## src/rtl/imem_loader.sv

```systemverilog
// imem_loader: streams little-endian bytes into 32-bit words and writes them
// to an instruction memory, holding the core stalled for the whole load.
//
// Ports:
//   clka, rsta          clock, synchronous active-high reset
//   start               load request, honoured only while idle
//   base_addr           first word address, latched on an accepted start
//   word_count          words to load, latched on an accepted start
//   rx_valid, rx_data   byte stream in
//   rx_ready            byte stream ready, high only while collecting
//   wea, addra, dina    imem write port, one-cycle write per word
//   busy, core_hold     high whenever a load is in progress
//   done                one-cycle completion pulse
//   err                 sticky flag for an oversize request
//   checksum            mod-2^32 sum of the words written by this/last load
module imem_loader #(
   parameter int unsigned ADDR_W = 9,
   parameter int unsigned CNT_W  = 10
) (
   input  logic              clka,
   input  logic              rsta,
   input  logic              start,
   input  logic [ADDR_W-1:0] base_addr,
   input  logic [CNT_W-1:0]  word_count,
   input  logic              rx_valid,
   input  logic [7:0]        rx_data,
   output logic              rx_ready,
   output logic              wea,
   output logic [ADDR_W-1:0] addra,
   output logic [31:0]       dina,
   output logic              busy,
   output logic              core_hold,
   output logic              done,
   output logic              err,
   output logic [31:0]       checksum
);

   // Wide enough to compare word_count against the memory depth.
   localparam int unsigned CMP_W = CNT_W + ADDR_W + 1;
   localparam logic [CMP_W-1:0] MAX_WORDS = CMP_W'(1) << ADDR_W;

   typedef enum logic [1:0] {
      IDLE    = 2'd0,
      COLLECT = 2'd1,
      WRITE   = 2'd2,
      FINISH  = 2'd3
   } state_t;

   state_t            state, state_d;
   logic [ADDR_W-1:0] addr, addr_d;
   logic [CNT_W-1:0]  remain, remain_d;
   logic [1:0]        byte_idx, byte_idx_d;
   logic [23:0]       shift, shift_d;

   logic              rx_ready_d, wea_d, busy_d, done_d, err_d;
   logic [ADDR_W-1:0] addra_d;
   logic [31:0]       dina_d, checksum_d;
   logic [CMP_W-1:0]  wc_ext;

   assign wc_ext = CMP_W'(word_count);

   // Next-state and next-output logic. Status outputs are registered from
   // the next state so they line up exactly with the state they describe.
   always_comb begin
      state_d    = state;
      addr_d     = addr;
      remain_d   = remain;
      byte_idx_d = byte_idx;
      shift_d    = shift;
      wea_d      = 1'b0;
      addra_d    = addra;
      dina_d     = dina;
      err_d      = err;
      checksum_d = checksum;

      case (state)
         IDLE: begin
            if (start) begin
               if (wc_ext == '0) begin
                  state_d    = FINISH;
                  checksum_d = '0;
               end else if (wc_ext > MAX_WORDS) begin
                  err_d = 1'b1;
               end else begin
                  state_d    = COLLECT;
                  addr_d     = base_addr;
                  remain_d   = word_count;
                  byte_idx_d = 2'd0;
                  checksum_d = '0;
                  err_d      = 1'b0;
               end
            end
         end
         COLLECT: begin
            if (rx_valid && rx_ready) begin
               if (byte_idx == 2'd3) begin
                  // Fourth byte completes the word; present it on the write port.
                  state_d = WRITE;
                  wea_d   = 1'b1;
                  addra_d = addr;
                  dina_d  = {rx_data, shift};
               end else begin
                  case (byte_idx)
                     2'd0:    shift_d[7:0]   = rx_data;
                     2'd1:    shift_d[15:8]  = rx_data;
                     default: shift_d[23:16] = rx_data;
                  endcase
                  byte_idx_d = byte_idx + 2'd1;
               end
            end
         end
         WRITE: begin
            checksum_d = checksum + dina;
            addr_d     = addr + ADDR_W'(1);
            remain_d   = remain - CNT_W'(1);
            byte_idx_d = 2'd0;
            state_d    = (remain == CNT_W'(1)) ? FINISH : COLLECT;
         end
         FINISH: begin
            state_d = IDLE;
         end
         default: begin
            state_d = IDLE;
         end
      endcase

      rx_ready_d = (state_d == COLLECT);
      busy_d     = (state_d != IDLE);
      done_d     = (state_d == FINISH);
   end

   // State, datapath and output registers.
   always_ff @(posedge clka) begin
      if (rsta) begin
         state     <= IDLE;
         addr      <= '0;
         remain    <= '0;
         byte_idx  <= 2'd0;
         shift     <= '0;
         rx_ready  <= 1'b0;
         wea       <= 1'b0;
         addra     <= '0;
         dina      <= '0;
         busy      <= 1'b0;
         core_hold <= 1'b0;
         done      <= 1'b0;
         err       <= 1'b0;
         checksum  <= '0;
      end else begin
         state     <= state_d;
         addr      <= addr_d;
         remain    <= remain_d;
         byte_idx  <= byte_idx_d;
         shift     <= shift_d;
         rx_ready  <= rx_ready_d;
         wea       <= wea_d;
         addra     <= addra_d;
         dina      <= dina_d;
         busy      <= busy_d;
         core_hold <= busy_d;
         done      <= done_d;
         err       <= err_d;
         checksum  <= checksum_d;
      end
   end

endmodule
```

## config.mk

```make
export PLATFORM = asap7
export DESIGN_NAME = imem_loader
export DESIGN_NICKNAME = d
export VERILOG_FILES = /design/src/rtl/imem_loader.sv
export SDC_FILE = /design/constraint.sdc
export NUM_CORES = 1
export LEC_CHECK = 0
export ABC_AREA = 1
export BUFFER_PORTS_ARGS = -buffer_cell BUFx2_ASAP7_75t_R
export CAP_MARGIN = 15
export CELL_PAD_IN_SITES_DETAIL_PLACEMENT = 2
export CELL_PAD_IN_SITES_GLOBAL_PLACEMENT = 2
export CORE_MARGIN = 2.5
export CORE_UTILIZATION = 35
export CORNER = BC
export CTS_CLUSTER_SIZE = 8
export DETAILED_ROUTE_END_ITERATION = 8
export PLACE_DENSITY = 0.88
export SLEW_MARGIN = 20
export SYNTH_ARGS = -nofsm -noshare
export SYNTH_HDL_FRONTEND = slang
export SYNTH_SLANG_ARGS = --single-unit
```

## constraint.sdc

```tcl
# times in ps, capacitances in fF
create_clock -name clka -period 232 [get_ports clka]
set_input_delay 46.4 -clock clka [delete_from_list [all_inputs] [get_ports clka]]
set_output_delay 46.4 -clock clka [all_outputs]
set_load 0.5 [all_outputs]
```

* Word level (Yosys, flattened, before mapping)
Index checks and enable logic that the tools add are counted.
** Word-level totals
- Register bits after elaboration :: 125
- Output and inout bits :: 79
- Logic and storage cells :: 83
** Operators by class
- $add $sub $neg :: 4
- Magnitude comparators :: 1
- Equal/unequal tests :: 14
- Muxes and demuxes :: 27
- Bitwise gates (word level) :: 5
- Reductions and logical operators :: 17
** Operator list (number)
- 2-to-1 mux 32 bit :: 3
- case mux 32 bit (2 select lines) :: 1
- adder 32 bit :: 1
- 2-to-1 mux 10 bit :: 3
- 2-to-1 mux 9 bit :: 3
- 2-to-1 mux 2 bit :: 11
- zero test 20 bit :: 1
- case mux 10 bit (2 select lines) :: 1
- case mux 9 bit (2 select lines) :: 1
- AND reduction 4 bit :: 4
- equality test 10 x 1 -> 1 bit (second input constant) :: 1
- greater-than comparator 10 bit (second input constant) :: 1
- inequality test 2 bit (second input constant) :: 5
- subtractor 10 x 1 -> 10 bit (second input constant) :: 1
- adder 9 x 1 -> 9 bit (second input constant) :: 1
- AND reduction 3 bit :: 3
- equality test 2 bit (second input constant) :: 4
- case mux 2 bit (4 select lines) :: 1
- equality test 2 x 1 -> 1 bit (second input constant) :: 3
- case mux 2 bit (3 select lines) :: 1
- AND reduction 6 bit :: 1
- NOT 1 bit :: 5
- zero test 2 bit :: 2
- nonzero test 2 bit :: 2
- 7 further kinds :: 8

* Logic depth before layout (Yosys ltp)
- Word-level depth :: 6
- Mapped depth :: 12
- Gate-level depth less buffers :: 12

* Worst setup path before layout
Ideal clock, no wire load.
- Path kind :: flip-flop to flip-flop
- From :: register checksum[1]
- To :: register checksum[16]
- Arrival :: 218.1 ps
- Data required time :: 218.1 ps
- Setup slack :: 0.1 ps
- Stages on the path, launching flop included :: 13
- Path buffers :: 0
- Clock period less this slack :: 231.9 ps
- Path through :: DFFHQNx1 -> INVx1 -> FAx1 -> INVx1 -> NAND2x1 -> OAI21x1 -> NAND2x1 -> NAND2x1 -> NAND2x1 -> NAND2x1 -> AOI21x1 -> OAI21x1 -> AOI21x1
** Between the ends
- Word-level cells in the longest chain between the ends :: 2
** RTL lines
- start: declaration :: RTL line 35 : output logic [31:0] checksum
- start signal: assignment :: RTL line 163 : checksum <= checksum_d;
- adder 32 bit :: RTL line 113 : checksum_d = checksum + dina;
- case mux 32 bit (2 select lines) :: RTL line 76 : case (state)
No other way between the ends.
A chain may end at the register's enable or synchronous reset.

* Worst setup path after layout
- From :: register checksum[0]
- To :: register checksum[30]
The elaborated chain is that of the path after synthesis.

==> impl_metrics.json <==
{
  "end_kind": "register",
  "outcome": "finished, violations left",
  "grt_busiest_layer": "M3",
  "power.density_nw_per_um2": 14100,
  "power_mw": 2.25,
  "timing.rr.start": "checksum[0]",
  "crit_path_start_kind": "register",
  "drv_cap": 0,
  "setup_slack_ps": -4.48,
  "crit_path_end": "checksum[30]",
  "cp_max_fo": 3,
  "cts_sinks": 125,
  "final_cells": 1500,
  "power_switching_mw": 0.546,
  "cts_buffer_depth": 2,
  "finalInstanceArea_um2": 160,
  "swShare_pct": 24.3,
  "ys_types": 36,
  "setup_viol": 6,
  "tightest_slew_ps": 103,
  "clkLatencyLatePin_ps": 65,
  "synthCells": 1174,
  "p_clk_share_pct": 53.9,
  "m4_usage_pct": 2.45,
  "areaGrowthSynthToFinish_pct": 17.7,
  "grtUsagem3_pct": 18.8,
  "coreArea_um2": 381,
  "drtAntennaViolNets": 0,
  "rr_worst_depth": 12,
  "dp_hpwl_um": 3180,
  "tritoncts": "done",
  "num_io_pins": 110,
  "internal_power_mw": 1.70,
  "place_congestion": 0.582,
  "num_vias": 10699,
  "synthTopCellsByArea": "DFFHQNx1 27%, NAND2x1 11%, AOI21x1 8.9%, OAI21x1 8.8%, NOR2x1 7.8%",
  "violations": "negative setup slack",
  "grtUsagem2_pct": 16.2,
  "root_buffer": "BUFx4",
  "overflow": 0,
  "max_slew_margin_pct": 67.9,
  "finalCriticalPeriod_ps": 236,
  "p_leak_nw": 110,
  "routed_wl_um": 4260,
  "crit_start": "checksum[0]",
  "reg2reg_to": "checksum[30]",
  "finalClockSkew_ps": 3.93,
  "cts.clk_slew.worst_paths_ps": 12,
  "fin_nets": 1375,
  "placed_cells": 1446,
  "drt_iter0_drc": 142,
  "hold_viol": 0,
  "yosys_warnings": 1,
  "drv_slew": 0,
  "netlist_area_um2": 136,
  "rsz0062_at_grt": "true",
  "fill_cells": 2378,
  "fp.dieArea_um2": 609,
  "drive_gt1_share_pct": 33.8,
  "arrival_ps": 287,
  "r2r_slack_ps": -4,
  "detail_route.wl_per_cell_um": 2.84,
  "synth_common_cells": "198 x INVx1, 165 x NAND2x1, 125 x DFFHQNx1, 121 x NOR2x1, 103 x AOI21x1",
  "die_y_um": 24.7,
  "die_x_um": 24.7,
  "io_buffers": 109,
  "yosysMostFrequentCell": "INVx1",
  "timing.fmax_mhz": 4230,
  "grt_pass1_wl_um": 6260,
  "drtPass1Iterations": 4,
  "hold_class": "in -> reg",
  "grt_pass1_vias": 10578,
  "combPwrFrac_pct": 8.3,
  "yosysTopAreaCellShare_pct": 26.9,
  "numCtsBuffers": 17,
  "htreeDepth": 4,
  "vias_per_cell": 7.13,
  "route.detailed.drc": 0,
  "ir_worst_vdd_mv": 5.45,
  "fin_util_pct": 41.9,
  "crit_type": "reg -> reg",
  "start_util_pct": 35.6,
  "synth_nets": 1206,
  "post-route-period-util_pct": 102,
  "syn_area_per_cell_um2": 0.116,
  "ys_ff_latch": 125,
  "setup_tns_ps": -18.4,
  "p_seq_share_pct": 37.8,
  "yosysSeqAreaShare_pct": 26.9,
  "fp-row-count": 72,
  "grt_max_degree": 48,
  "cp.required_ps": 282,
  "synth_area_leader_cell": "DFFHQNx1",
  "track_usage_pct": 8.27,
  "synth_top_flop_cell": "DFFHQNx1",
  "place_area_um2": 150,
  "diodes": 0,
  "synthArstFlopShare_pct": 0
}
-- kinds of logic (layout without fill, tap and decap cells) --
family,after synthesis,count (layout),synth area share [%]
AOI/OAI and AO/OA,379,379,31.4
and+or+nand+nor,353,353,23.9
buffers and inverters,247,429,9.51
DFF,125,125,26.9
xor gates and xnor gates,66,66,7.80
adders and majority gates,4,4,0.441
-- how the worst min path moves through the flow --
stage / slack (ps) / cells after the start / from / endpoint
final: 9 / 4 / base_addr[7] / addr[7]
after global routing: 5 / 4 / base_addr[7] / addr[7]
after CTS: 3 / 4 / base_addr[7] / addr[7]
after detailed placement: 37 / 1 / addr[4] / addr[4]
after global placement: 36 / 1 / addr[2] / addr[2]
after floorplan: 35 / 1 / addra[5] / addra[5]
-- metal layers --
metal  share of wire [%]  wire length (um)  vias up
M1                     -                 -     4092
M4                   7.3               311      119
M7                     0                 0        -
M6                     0                 0        0
M3                    54              2320      442
M5                   3.4               143        0
M2                    35              1490     6046
-- worst max-delay path: stages (launching register included) --
cell and delay (ps):
DFFHQNx1 42, NOR2x1 17, FAx1 20, INVx1 14, NAND2x1 20, NOR2x1 11
OAI21x1 20, NOR2x2 18, OAI21x1 17, NAND2x1 10, AOI21x1 11, NAND2x1 9
AOI21x1 8
-- metrics by stage --
step                setup slack [ps]  hold WS [ps]
finish                         -4.48          9.05
global route                   -9.89          4.79
CTS                            -2.27          3.28
detailed placement             0.236          36.5
global placement                5.86          36.0
floorplan                     0.0668          35.1
-- placed cells by master, fill, tap and decap left out, types with 19 or more instances in the layout --
cell type and count:
AND2x2 19, AO21x1 41, AOI21x1 103, BUFx2 121
BUFx3 68, DFFHQNx1 116, INVx1 194, NAND2x1 163
NOR2x1 120, OA211x2 25, OA21x2 88, OAI21x1 102
XNOR2x2 27, XOR2x2 39
-- final cells by class --
type                            instances  area [um^2]  share of cell area (%)
Timing Repair Buffer                  197         16.0                    10.0
Clock buffer                           25         6.14                    3.84
Multi-Input combinational cell        802         86.5                    54.1
Inverter                              200         8.85                    5.54
Tap cell                              144         4.20                    2.63
Clock inverter                          7         1.44                   0.904
Sequential cell                       125         36.6                    22.9
-- power by group through the flow --
stage	logic, mW	registers [mW]	clock network (mW)
after floorplan	0.151	0.871	0
after global placement	0.179	0.874	0
after detailed placement	0.182	0.875	0
after CTS	0.188	0.849	1.22
after global routing	0.196	0.849	1.25
final	0.187	0.849	1.21
-- state kept, by name (all words and copies together) (netlist names) --
register / count
checksum: 32
dina: 32
shift: 24
remain: 10
addr: 9
addra: 9
byte_idx: 2
state: 2
core_hold: 1
done: 1
err: 1
rx_ready: 1
wea: 1
-- repair_timing --
item,in CTS,in global routing
setup endpoints to repair,5,12
hold buffers,10,0
gates resized for setup,4,12
setup buffers,2,10
pin swaps,17,13
endpoints found under the hold margin,10,0
No activity file was read; power rests on OpenSTA's default activity.
